`src/rtl/mem_arbiter.sv`:
```
// mem_arbiter: shares one memory port between the CPU core (master 0) and a
// second bus master (master 1). Round-robin arbitration, one command in
// flight at a time, fixed-latency read sequencing, registered outputs.
module mem_arbiter #(
  parameter int AW         = 32,
  parameter int DW         = 32,
  parameter int RD_LATENCY = 1
) (
  input  logic          clk,
  input  logic          reset,
  input  logic          m0_req,
  input  logic          m0_we,
  input  logic [AW-1:0] m0_addr,
  input  logic [DW-1:0] m0_wd,
  output logic          m0_gnt,
  output logic          m0_rvalid,
  output logic [DW-1:0] m0_rd,
  input  logic          m1_req,
  input  logic          m1_we,
  input  logic [AW-1:0] m1_addr,
  input  logic [DW-1:0] m1_wd,
  output logic          m1_gnt,
  output logic          m1_rvalid,
  output logic [DW-1:0] m1_rd,
  output logic          mem_we,
  output logic [AW-1:0] mem_addr,
  output logic [DW-1:0] mem_wd,
  input  logic [DW-1:0] mem_rd
);

  typedef enum logic [1:0] {
    IDLE  = 2'd0,
    ISSUE = 2'd1,
    WAIT  = 2'd2
  } state_t;

  // WAIT lasts RD_LATENCY cycles, so the counter starts one below it.
  localparam logic [1:0] CNT_LOAD = 2'(RD_LATENCY - 1);

  state_t          state;
  state_t          state_nxt;
  logic            sel;      // master owning the command in flight
  logic            cmd_we;   // command in flight is a write
  logic            last;     // master granted most recently
  logic [1:0]      cnt;
  logic            any_req;
  logic            win;
  logic            win_we;
  logic [AW-1:0]   win_addr;
  logic [DW-1:0]   win_wd;

  // Winner selection: a lone requester wins; on contention the master not granted last wins.
  always_comb begin
    any_req  = m0_req | m1_req;
    win      = m1_req & (~m0_req | ~last);
    win_we   = win ? m1_we   : m0_we;
    win_addr = win ? m1_addr : m0_addr;
    win_wd   = win ? m1_wd   : m0_wd;
  end

  // State register.
  always_ff @(posedge clk or negedge reset) begin
    if (!reset) state <= IDLE;
    else        state <= state_nxt;
  end

  // Next-state logic: writes take IDLE->ISSUE->IDLE, reads add RD_LATENCY WAIT cycles.
  always_comb begin
    state_nxt = state;
    case (state)
      IDLE:    if (any_req) state_nxt = ISSUE;
      ISSUE:   state_nxt = cmd_we ? IDLE : WAIT;
      WAIT:    if (cnt == 2'd0) state_nxt = IDLE;
      default: state_nxt = IDLE;
    endcase
  end

  // Command latch, memory port drive, latency counter and read-data return.
  always_ff @(posedge clk or negedge reset) begin
    if (!reset) begin
      sel       <= 1'b0;
      cmd_we    <= 1'b0;
      last      <= 1'b1;
      cnt       <= 2'd0;
      m0_gnt    <= 1'b0;
      m1_gnt    <= 1'b0;
      m0_rvalid <= 1'b0;
      m1_rvalid <= 1'b0;
      m0_rd     <= '0;
      m1_rd     <= '0;
      mem_we    <= 1'b0;
      mem_addr  <= '0;
      mem_wd    <= '0;
    end else begin
      m0_gnt    <= 1'b0;
      m1_gnt    <= 1'b0;
      m0_rvalid <= 1'b0;
      m1_rvalid <= 1'b0;
      mem_we    <= 1'b0;
      case (state)
        IDLE: begin
          if (any_req) begin
            sel      <= win;
            cmd_we   <= win_we;
            last     <= win;
            mem_addr <= win_addr;
            mem_wd   <= win_wd;
            mem_we   <= win_we;
            m0_gnt   <= ~win;
            m1_gnt   <= win;
          end
        end
        ISSUE: begin
          if (!cmd_we) cnt <= CNT_LOAD;
        end
        WAIT: begin
          if (cnt == 2'd0) begin
            if (sel) begin
              m1_rd     <= mem_rd;
              m1_rvalid <= 1'b1;
            end else begin
              m0_rd     <= mem_rd;
              m0_rvalid <= 1'b1;
            end
          end else begin
            cnt <= cnt - 2'd1;
          end
        end
        default: ;
      endcase
    end
  end

endmodule

```
`config.mk`:
```
export PLATFORM = ihp-sg13g2
export DESIGN_NAME = mem_arbiter
export DESIGN_NICKNAME = d
export VERILOG_FILES = /design/src/rtl/mem_arbiter.sv
export SDC_FILE = /design/constraint.sdc
export NUM_CORES = 1
export LEC_CHECK = 0
export BUFFER_PORTS_ARGS = -buffer_cell sg13g2_buf_2
export CORE_MARGIN = 22
export CORE_UTILIZATION = 30
export DETAILED_ROUTE_END_ITERATION = 8
export GPL_TIMING_DRIVEN = 0
export PLACE_DENSITY = 0.61
export SLEW_MARGIN = 20
export SYNTH_ARGS = -nofsm -noshare
export SYNTH_HDL_FRONTEND = slang
export SYNTH_SLANG_ARGS = --single-unit
export TNS_END_PERCENT = 30
```
`constraint.sdc`:
```
create_clock -name clk -period 1.05 [get_ports clk]
set_input_delay 0.21 -clock clk [delete_from_list [all_inputs] [get_ports clk]]
set_output_delay 0.21 -clock clk [all_outputs]
set_load 0.1 [all_outputs]
```
==> results of run 1 <==
==> routing by layer <==
metal / vias up / share of wire [%] / GRT usage, %
Metal5: - / 0.21 / 0.0644
Metal4: 2 / 2.0 / 0.00738
Metal3: 151 / 50 / 14.8
Metal2: 3016 / 48 / 19.1
Metal1: 3159 / - / -
==> worst max-delay path: stages (launching register included) <==
cell             delay [ps]
sg13g2_dfrbpq_2         200
sg13g2_or2_1            140
sg13g2_buf_8            100
sg13g2_buf_16            80
sg13g2_buf_8             80
sg13g2_buf_16            80
sg13g2_o21ai_1           90
sg13g2_nand3_1          100
==> state kept, by name, indices dropped and copies added (netlist names) <==
register,flops
cmd_we,1
cnt,2
last,1
m0_gnt,1
m0_rd,32
m0_rvalid,1
m1_gnt,1
m1_rd,32
m1_rvalid,1
mem_addr,32
mem_wd,32
mem_we,1
sel,1
state,2
==> power groups by stage <==
stage               logic (mW)  clock network, mW  registers [mW]
detailed placement        15.9                  0            11.7
CTS                       16.4               6.62            11.6
global placement          15.5                  0            11.6
global route              18.0               6.91            11.8
finish                    17.3               6.55            11.6
floorplan                 3.90                  0            19.7
==> what timing repair did <==
action                     in CTS  in global routing
setup endpoints to repair     125                134
pin swaps                      13                 37
hold buffers                    0                  1
gates cloned                    0                  0
hold endpoints to repair        0                  1
setup buffers                   2                 15
gates resized for setup        64                 60
==> logic make-up (layout without fill, tap and decap cells) <==
group / after synthesis / count (layout) / share of synthesized area, %
AO/OA/AOI/OAI: 70 / 70 / 5.34
buffers and inverters: 72 / 533 / 9.84
flip-flops: 140 / 140 / 56.9
multiplexers: 65 / 65 / 9.78
AND/OR/NAND/NOR: 212 / 212 / 18.1
==> area by class of cell <==
| type | instances | area share, % |
|---|---|---|
| Sequential cell | 140 | 38.3 |
| Inverter | 4 | 0.122 |
| Multi-Input combinational cell | 347 | 22.4 |
| Timing Repair Buffer | 401 | 23.4 |
| Clock inverter | 12 | 0.365 |
| Clock buffer | 49 | 8.40 |
| Buffer | 67 | 7.00 |
==> path summary, 6_finish.rpt <==
path                       startpoint           end
setup reg to reg             state[1]  mem_addr[14]
min in group asynchronous       reset     mem_wd[0]
max in group asynchronous       reset      m0_rd[5]
hold / removal               m1_wd[7]     mem_wd[7]
setup / recovery             state[1]  mem_addr[14]
hold reg to reg                cnt[1]        cnt[1]
==> per-stage QoR <==
step | cells | instance area (um2)
3_3_place_gp | 855 | 14700
6_report | 1020 | 17900
4_1_cts | 1004 | 17200
2_1_floorplan | 559 | 12100
5_1_grt | 1020 | 17900
3_5_place_dp | 942 | 15400
==> layout by cell type (no fill, tap or decap), types with 2 or more instances in the layout <==
cell,Yosys,final
sg13g2_a21o_1,2,2
sg13g2_and3_1,2,2
sg13g2_buf_1,14,72
sg13g2_buf_16,7,39
sg13g2_buf_2,20,324
sg13g2_buf_4,8,23
sg13g2_buf_8,19,58
sg13g2_dfrbpq_1,140,136
sg13g2_dfrbpq_2,0,4
sg13g2_inv_1,4,16
sg13g2_mux2_1,65,65
sg13g2_nand2b_2,2,2
sg13g2_nand3_1,66,66
sg13g2_nand4_1,130,130
sg13g2_nor2_1,3,2
sg13g2_nor2_2,1,2
sg13g2_o21ai_1,66,66
sg13g2_or2_1,2,2
==> results.md, run 1 <==
* Final setup vio count at 0
* Number of flip-flops and latches in the synthesized netlist at 140
* Synth top area share at 56.9%
* Slew margin rel. at 88.9%
* VDD IR max at 0.0263 V
* Synth Instances at 559
* H-tree levels at 5
* Most common cell in the synthesized netlist: sg13g2_dfrbpq_1
* Clock transition at the register clock pins on the worst setup and hold paths after CTS at 30 ps
* Worst Setup Path Type: flip-flop to flip-flop
* Clock group share of total power at 18.4%
* Utilization after layout at 45.5%
* Number of failing hold endpoints at the final stage at 0
* Most area-hungry cell type in the Yosys netlist: sg13g2_dfrbpq_1
* Setup repair after global routing missed its margin: yes
* Root Buffer: sg13g2_buf_8
* WL per Instance at 38.3 um
* Final layout net count at 1,176
* Count of input and output buffers at 296
* Leakage Power at 1500 nW
* Area used by sequential logic in the layout at 6870 um2
* Placer Congestion at 0.611
* Number of slew-limit violations in the final report at 0
* Max-cap violation count at 0
* Setup crit start kind: flip-flop
* Proportion of synthesized chip area in sequential cells at 56.9%
* Area growth from synthesis to layout at 48.6%
* Worst hold path class: input pin to flip-flop
* Post-layout power at 35.5 mW
* Global-route total usage across every layer at 8.39%
* Total standard cell area after synthesis at 12,100 um2
* Number of vias after detailed routing at 6,328
* Insertion delay of the later-clocked pin in the worst-skew pair at 370 ps
* Metal4 layer wire length in the routed design at 790 um
* Placeable core region at 39,300 um2
* Initial detailed-routing violation count at 360
* Half-perimeter wire length after placement at 31,500 um
* Maximum number of pins on one net before global-route repair at 17
* Setup TNS after final layout at 0 ps
* Remaining Overflow, GRT at 0
* Minimum clock period at 1000 ps
* Switch Pwr at 14.8 mW
* Required time at the endpoint of the critical path at 1280 ps
* Die boundary width at 244 um
* Starting density of the core at 30.6%
* Actual transition at the worst max-transition pin at 279 ps
* Warnings, synthesis at 1
* Number of optimization iterations in the first detailed-route pass at 4
* Final worst slack at 49.3 ps
* Number of nets with antenna violations after routing at 0
* Share of total power consumed by net switching at 41.7%
* Critical path peak fanout at 8
* Failing checks: max-fanout violations
* Clock buffers created by TritonCTS at 49
* Net Count, Synth at 725
* Combinational share of power at 48.8%
* Top area cells in the synthesized netlist: sg13g2_dfrbpq_1 (57%), sg13g2_nand4_1 (12%), sg13g2_mux2_1 (9.8%)
* Worst setup slack for register-to-register paths at 50 ps
* CP Capture Type: flip-flop
* Via count normalized by instance count at 6.20
* Fraction of layout instances using a drive strength above 1 at 44.6%
* Wire length on Metal3 at 19,400 um
* Global-route wire length before repair at 54,800 um
* Area occupied by multi-input gates at 4010 um2
* Max-fanout violation count at 1
* Syn avg cell area at 21.6 um2
* DRT Wirelength at 39,100 um
* Number of placement rows at 52
* Die extent in y at 244 um
* Worst clock skew at 7.45 ps
* Full die area at 59,800 um2
* TritonCTS clock tree: built
* Tapcell count at 0
* Number of global-route vias before repair at 6,845
* Top post-synthesis cells by count: sg13g2_dfrbpq_1 (140), sg13g2_nand4_1 (130), sg13g2_nand3_1 (66), sg13g2_o21ai_1 (66), sg13g2_mux2_1 (65)
* Int Power at 20.7 mW
* Fill cell count at 2,296
* Part of the power in registers at 32.7%
* Status: finished, violations left
* Count of clock tree sinks at 140
* Antenna violations before repair at 0
* Hold depth at 3
* Number of primary I/O pins at 299
* Buffer levels on the longest clock path at 3
* Fmax at 999 MHz
* Final worst-path cycle share at 95.3%
* Remaining design rule violation count at 0
* Power density of the placed cells at 1980 nW/um2
* Predominant post-synthesis flop cell: sg13g2_dfrbpq_1
* Post-placement setup slack at -507 ps
* Count of distinct cell types in the synthesized netlist at 25
* Number of cell instances on the worst register-to-register path at 7
* Diode count at 0
* Worst Path Arrival at 1230 ps
* Final hold slack at 28.7 ps
* WL Metal2 at 18,800 um
Note: power is estimated with default switching activity, not from simulation.
==> inputs of run 2 (changes only) <==
--- a/config.mk
+++ b/config.mk
@@ -7,10 +7,10 @@
 export LEC_CHECK = 0
 export BUFFER_PORTS_ARGS = -buffer_cell sg13g2_buf_2
 export CORE_MARGIN = 22
-export CORE_UTILIZATION = 30
+export CORE_UTILIZATION = 50
 export DETAILED_ROUTE_END_ITERATION = 8
 export GPL_TIMING_DRIVEN = 0
-export PLACE_DENSITY = 0.61
+export PLACE_DENSITY = 0.9
 export SLEW_MARGIN = 20
 export SYNTH_ARGS = -nofsm -noshare
 export SYNTH_HDL_FRONTEND = slang
==> run 2 against run 1 <==
  * The flow finishes with violations (max-fanout violations, negative setup slack)
  * Largest power group unchanged
  * Critical path depth grew 1
  * Clock skew rose by 0.62 ps
  * Non-clock buffer count down 6
  * Final area fell by 1.0%
  * Fmax shrank 6.9%
  * Sequential power about the same
==> results.md, run 2 (synthesis gave the netlist of run 1 again) <==
* Final layout net count at 1,170
* Starting density of the core at 51.4%
* Final setup vio count at 1
* Failing checks: max-fanout violations, negative setup slack
* Remaining design rule violation count at 0
* CP Capture Type: flip-flop
* Placer Congestion at 0.629
* H-tree levels at 5
* Number of optimization iterations in the first detailed-route pass at 5
* Slowest library cell on the worst path: sg13g2_dfrbpq_2
* Placeable core region at 23,400 um2
* Buffer levels on the longest clock path at 3
* Remaining Overflow, GRT at 0
* Worst Path Arrival at 1310 ps
* Root Buffer: sg13g2_buf_8
* Leakage Power at 552 nW
* DRT Wirelength at 37,300 um
* Number of primary I/O pins at 299
* Number of vias after detailed routing at 6,608
* Launch instance of the worst min-delay path: m1_addr[3]
* Number of slew-limit violations in the final report at 0
* Post-placement setup slack at -507 ps
* Maximum number of pins on one net before global-route repair at 17
* Initial detailed-routing violation count at 499
* Global-route wire length before repair at 51,500 um
* Worst Setup Path Type: flip-flop to flip-flop
* Power density of the placed cells at 1990 nW/um2
* Sum of buffers and inverters on the critical path at 5
* Count of input and output buffers at 296
* Required time at the endpoint of the critical path at 1280 ps
* Count of clock tree sinks at 140
* Full die area at 39,700 um2
* Utilization after layout at 75.6%
* Most frequent cells in the layout: sg13g2_buf_2 (315), sg13g2_dfrbpq_1 (136), sg13g2_nand4_1 (130)
* Tapcell count at 0
* Via count normalized by instance count at 6.52
* Minimum clock period at 1080 ps
* Die boundary width at 199 um
* Beginning of the worst register-to-register path: state[0]
* Most frequent standard cell in the layout excluding fill and tap cells: sg13g2_buf_2
* Number of global-route vias before repair at 6,522
* CP cell instances: nor2_2 > buf_8 > buf_16 > buf_16 > buf_16 > buf_16 > nand4_1 > nand3_1
* Crit path launch: state[0]
* Critical path's top delay family: buffers and inverters
* Final worst slack at -25.0 ps
* Wire length on Metal3 at 16,800 um
* Max-cap violation count at 0
* CP max stage delay at 200 ps
* Fmax at 930 MHz
* Slew margin rel. at 89.1%
* Half-perimeter wire length after placement at 28,100 um
* Clock buffers created by TritonCTS at 49
* Max-fanout violation count at 1
* Actual transition at the worst max-transition pin at 273 ps
* Area growth from synthesis to layout at 47.1%
* VDD IR max at 0.0256 V
* Diode count at 0
* Die extent in y at 199 um
* WL Metal2 at 18,600 um
* Final worst-path cycle share at 102%
* Metal4 layer wire length in the routed design at 1830 um
* Setup repair after global routing missed its margin: yes
* Fraction of layout instances using a drive strength above 1 at 44.9%
* TritonCTS clock tree: built
* Most common cell on crit path: sg13g2_buf_16
* Status: finished, violations left
* Worst hold path class: input pin to flip-flop
* Setup TNS after final layout at -25.0 ps
* Number of placement rows at 40
* Insertion delay of the later-clocked pin in the worst-skew pair at 370 ps
* Number of failing hold endpoints at the final stage at 0
* Global-route total usage across every layer at 11.7%
* Worst clock skew at 8.08 ps
* Antenna violations before repair at 0
* Critical path peak fanout at 8
* Setup crit start kind: flip-flop
* WL per Instance at 36.8 um
* Clock transition at the register clock pins on the worst setup and hold paths after CTS at 30 ps
* Number of nets with antenna violations after routing at 0
## run 2: what timing repair did
action | CTS | global route
gates resized for setup | 63 | 60
setup buffers | 6 | 8
hold endpoints to repair | 0 | 1
pin swaps | 19 | 45
endpoints found under the setup margin | 127 | 117
hold buffers | 0 | 1
## run 2: routing by layer
metal | vias to the layer above | global-route usage, % | share of wire [%]
Metal1 | 3156 | - | -
Metal2 | 3145 | 28.8 | 50
Metal3 | 300 | 18.9 | 45
Metal4 | 7 | 0.384 | 4.9
Metal5 | - | 0 | 0.091
## run 2: power by group
group	total, mW	internal [mW]	switching (mW)
combinational	17.1	5.18	12.0
clock	6.51	4.54	1.96
sequential	11.7	10.8	0.954
## run 2: worst min-delay path, stage by stage
cell and delay (ps):
sg13g2_buf_2 60, sg13g2_nand4_1 30, sg13g2_nand3_1 50
## run 2: path summary, 6_finish.rpt
path,endpoint,slack (ps),depth (start not counted)
worst max-delay path,mem_addr[24],-30,8
worst min-delay path,mem_addr[3],30,3
worst max register to register,mem_addr[24],-30,8
worst min register to register,m0_rd[5],310,1
max in group asynchronous,mem_wd[31],60,5
min in group asynchronous,m0_rd[2],320,3
## run 2: final cells by class
cell class | instances | area, um2
clock buffer | 49 | 1500
timing repair buffer | 395 | 4000
fill | 898 | 5710
sequential | 140 | 6870
inverter | 4 | 21.8
buffer | 67 | 1260
clock inverter | 12 | 65.3
multi-input combinational | 347 | 4010
## run 2: metrics by stage
step,power [mW],hold slack (ps),cells,cell area (um2)
3_3_place_gp,26.8,279,855,14700
3_5_place_dp,27.3,282,932,15300
5_1_grt,36.3,7.48,1014,17700
6_report,35.4,31.9,1014,17700
4_1_cts,34.4,10.4,999,17200
2_1_floorplan,23.6,264,559,12100
==> inputs of run 3 (changes only) <==
--- a/config.mk
+++ b/config.mk
@@ -5,12 +5,14 @@
 export SDC_FILE = /design/constraint.sdc
 export NUM_CORES = 1
 export LEC_CHECK = 0
+export ABC_AREA = 1
 export BUFFER_PORTS_ARGS = -buffer_cell sg13g2_buf_2
+export CORE_ASPECT_RATIO = 1.2
 export CORE_MARGIN = 22
 export CORE_UTILIZATION = 50
 export DETAILED_ROUTE_END_ITERATION = 8
 export GPL_TIMING_DRIVEN = 0
-export PLACE_DENSITY = 0.9
+export PLACE_DENSITY = 0.83
 export SLEW_MARGIN = 20
 export SYNTH_ARGS = -nofsm -noshare
 export SYNTH_HDL_FRONTEND = slang
==> run 3 against run 2 <==
  * Synthesized cell count is 17% higher
  * Die area shrank 0.10%
  * Flip-flop and latch count did not move
  * Via count is 1.9% higher
  * Clock power is essentially flat
  * Register-to-register slack got worse by 20 ps
  * Wire length shrank 0.21%
  * Total power is 4.4% higher
  * Combinational power up 8%
  * The run still ends with max-fanout violations, negative setup slack unresolved
  * Non-clock buffer count down 3
==> results.md, run 3 <==
* Status: finished, violations left
* Failing checks: max-fanout violations, negative setup slack
* Synth Instances at 655
* Worst setup slack for register-to-register paths at -40 ps
* Number of nets with antenna violations after routing at 0
* CP Capture Type: flip-flop
* Area growth from synthesis to layout at 53.7%
* Clock buffers created by TritonCTS at 49
* Total standard cell area after synthesis at 12,000 um2
* Syn avg cell area at 18.3 um2
* Critical path peak fanout at 8
* VDD IR max at 0.0444 V
* Leakage Power at 529 nW
* Initial detailed-routing violation count at 436
* Parity-gate share of the synthesized area counting xor and xnor cells at 0%
* WL per Instance at 33.4 um
* Wire length on Metal3 at 17,000 um
* Terminus of the critical flop-to-flop path: mem_addr[15]
* Remaining design rule violation count at 0
* Die extent in y at 214 um
* Full die area at 39,700 um2
* Worst Path Arrival at 1320 ps
* Most frequent standard cell in the layout excluding fill and tap cells: sg13g2_buf_2
* Maximum number of pins on one net before global-route repair at 17
* Global-route wire length before repair at 50,300 um
* Number of slew-limit violations in the final report at 0
* Synth top area share at 57.1%
* Max-cap violation count at 0
* Area occupied by multi-input gates at 3830 um2
* Area fraction in compound gates after synthesis at 5.06%
* Number of cell instances on the worst register-to-register path at 11
* Post-route non-filler standard cell count at 1,115
* Remaining Overflow, GRT at 0
* Global-route total usage across every layer at 11.4%
* Fmax at 914 MHz
* Predominant post-synthesis flop cell: sg13g2_dfrbpq_1
* Diode count at 0
* Placed cells at 1,032
* Half-perimeter wire length after placement at 27,600 um
* Number of failing hold endpoints at the final stage at 0
* Post-synthesis share of cell area spent on and, or, nand and nor gates at 26.5%
* Net Count, Synth at 821
* Hold depth at 3
* Root Buffer: sg13g2_buf_8
* Via count normalized by instance count at 6.04
* Warnings, synthesis at 1
* Most frequent cells in the layout: sg13g2_buf_2 (282), sg13g2_dfrbpq_1 (137), sg13g2_nand3_1 (133)
* Count of clock tree sinks at 140
* Number of placement rows at 44
* Count of input and output buffers at 297
* Insertion delay of the later-clocked pin in the worst-skew pair at 370 ps
* Number of flip-flops and latches in the synthesized netlist at 140
* Crit path launch: state[0]
* Destination of the critical timing path: mem_addr[15]
* Setup repair after global routing missed its margin: yes
* Most area-hungry cell type in the Yosys netlist: sg13g2_dfrbpq_1
* Starting density of the core at 51.2%
* Number of global-route vias before repair at 6,617
* Slew margin rel. at 89.0%
* Antenna violations before repair at 0
* Number of vias after detailed routing at 6,732
* Metal4 layer wire length in the routed design at 1310 um
* Max-fanout violation count at 1
* Multiplexer fraction of the synthesized cell area at 0%
* Beginning of the worst register-to-register path: state[0]
* Fill cell count at 855
* Top routing layer used: Metal5
* Area used by sequential logic in the layout at 6860 um2
* Final setup vio count at 1
* Post-placement setup slack at -549 ps
* H-tree levels at 5
* Required time at the endpoint of the critical path at 1270 ps
* Final layout net count at 1,271
* Top area cells in the synthesized netlist: sg13g2_dfrbpq_1 (57%), sg13g2_nand3_1 (10%), sg13g2_nand4_1 (6.0%)
* Post-layout power at 36.9 mW
* Worst clock skew at 16.6 ps
* Number of primary I/O pins at 299
* Proportion of synthesized chip area in sequential cells at 57.1%
* Worst Setup Path Type: flip-flop to flip-flop
* Clock transition at the register clock pins on the worst setup and hold paths after CTS at 30 ps
* Most common cell in the synthesized netlist: sg13g2_dfrbpq_1
* Worst hold path class: input pin to flip-flop
* Actual transition at the worst max-transition pin at 276 ps
* Fraction of layout instances using a drive strength above 1 at 47.2%
* Minimum clock period at 1090 ps
* Final worst slack at -44.2 ps
* DRT Wirelength at 37,200 um
* Placeable core region at 23,500 um2
* WL Metal2 at 18,900 um
* Placer Congestion at 0.616
* Count of distinct cell types in the synthesized netlist at 17
* Setup crit start kind: flip-flop
* Final worst-path cycle share at 104%
* Tapcell count at 0
* Main combinational cell family by area after synthesis: simple AND/OR/NAND/NOR gates
* TritonCTS clock tree: built
* Power density of the placed cells at 2000 nW/um2
* Top post-synthesis cells by count: sg13g2_dfrbpq_1 (140), sg13g2_nand3_1 (133), sg13g2_nand2_1 (83), sg13g2_o21ai_1 (67), sg13g2_nand4_1 (66)
* Number of optimization iterations in the first detailed-route pass at 5
* Die boundary width at 186 um
* Buffer levels on the longest clock path at 3
[run 3: cell types whose count changed after synthesis, sizes merged, moves of 3 or more]
cell    previous run  this run
buf               68        60
mux2              65         0
nand2b             3         0
nand4            130        66
nand2              2       136
nand3             66       133
nor2               4         8
inv                4        44
[run 3: worst min-delay path by stage]
| stage | startpoint | endpoint | slack, ps |
|---|---|---|---|
| 2_1_floorplan | cnt[1] | cnt[1] | 280 |
| 3_3_place_gp | m1_rd[11] | m1_rd[11] | 280 |
| 3_5_place_dp | m0_rd[27] | m0_rd[27] | 280 |
| 4_1_cts | mem_rd[8] | m0_rd[8] | 10 |
| 5_1_grt | mem_rd[15] | m1_rd[15] | -0.7 |
| 6_report | mem_rd[4] | m1_rd[4] | 30 |
[run 3: kinds of logic (layout without fill, tap and decap cells)]
family	count (synthesis)	in the layout
AND/OR/NAND/NOR	344	344
flip-flops	140	140
AO/OA/AOI/OAI	67	67
buffers and inverters	104	564
[run 3: timing repair]
item / in CTS / in global routing
pin swaps: 10 / 45
endpoints found under the hold margin: 0 / 7
setup buffers: 6 / 11
setup endpoints to repair: 123 / 158
gates resized for setup: 88 / 109
hold buffers: 0 / 5
[run 3: cell type report]
cell class / instances / area share, %
plain buffers: 60 / 6.98
clock buffers: 49 / 8.14
clock inverters: 12 / 0.354
inverters: 44 / 1.43
multi-input cells: 411 / 20.7
flip-flops and latches: 140 / 37.2
repair buffers: 399 / 25.2
[run 3: power breakdown]
part	internal, mW	total (mW)	switching (mW)
combinational	5.79	18.5	12.7
clock	4.55	6.53	1.99
sequential	10.9	11.9	1.03
total	21.2	36.9	15.7
[run 3: layer usage]
metal | GRT usage [%] | vias up
Metal1 | - | 3274
Metal2 | 28.1 | 3237
Metal3 | 18.5 | 217
Metal4 | 0.228 | 4
Metal5 | 0 | -
[run 3: stage by stage]
stage          hold WS, ps  instance area [um2]  setup TNS, ps  util, %
2_1_floorplan          276                12000              0        -
3_3_place_gp           277                14700        -151220     62.7
3_5_place_dp           281                15300         -49560     65.1
4_1_cts               11.2                17400          -12.5     74.1
5_1_grt             -0.686                18500          -2360     78.7
6_report              31.8                18500          -44.2     78.7
[run 3: worst max-delay path, cell delays in order, from the launching register on]
cell and delay (ps):
sg13g2_dfrbpq_2 210, sg13g2_inv_4 30, sg13g2_nand2_2 50, sg13g2_nor2_2 70, sg13g2_buf_8 90, sg13g2_inv_8 30, sg13g2_buf_16 70, sg13g2_buf_16 80
sg13g2_buf_16 80, sg13g2_buf_16 80, sg13g2_nand2_2 40, sg13g2_nand3_1 120
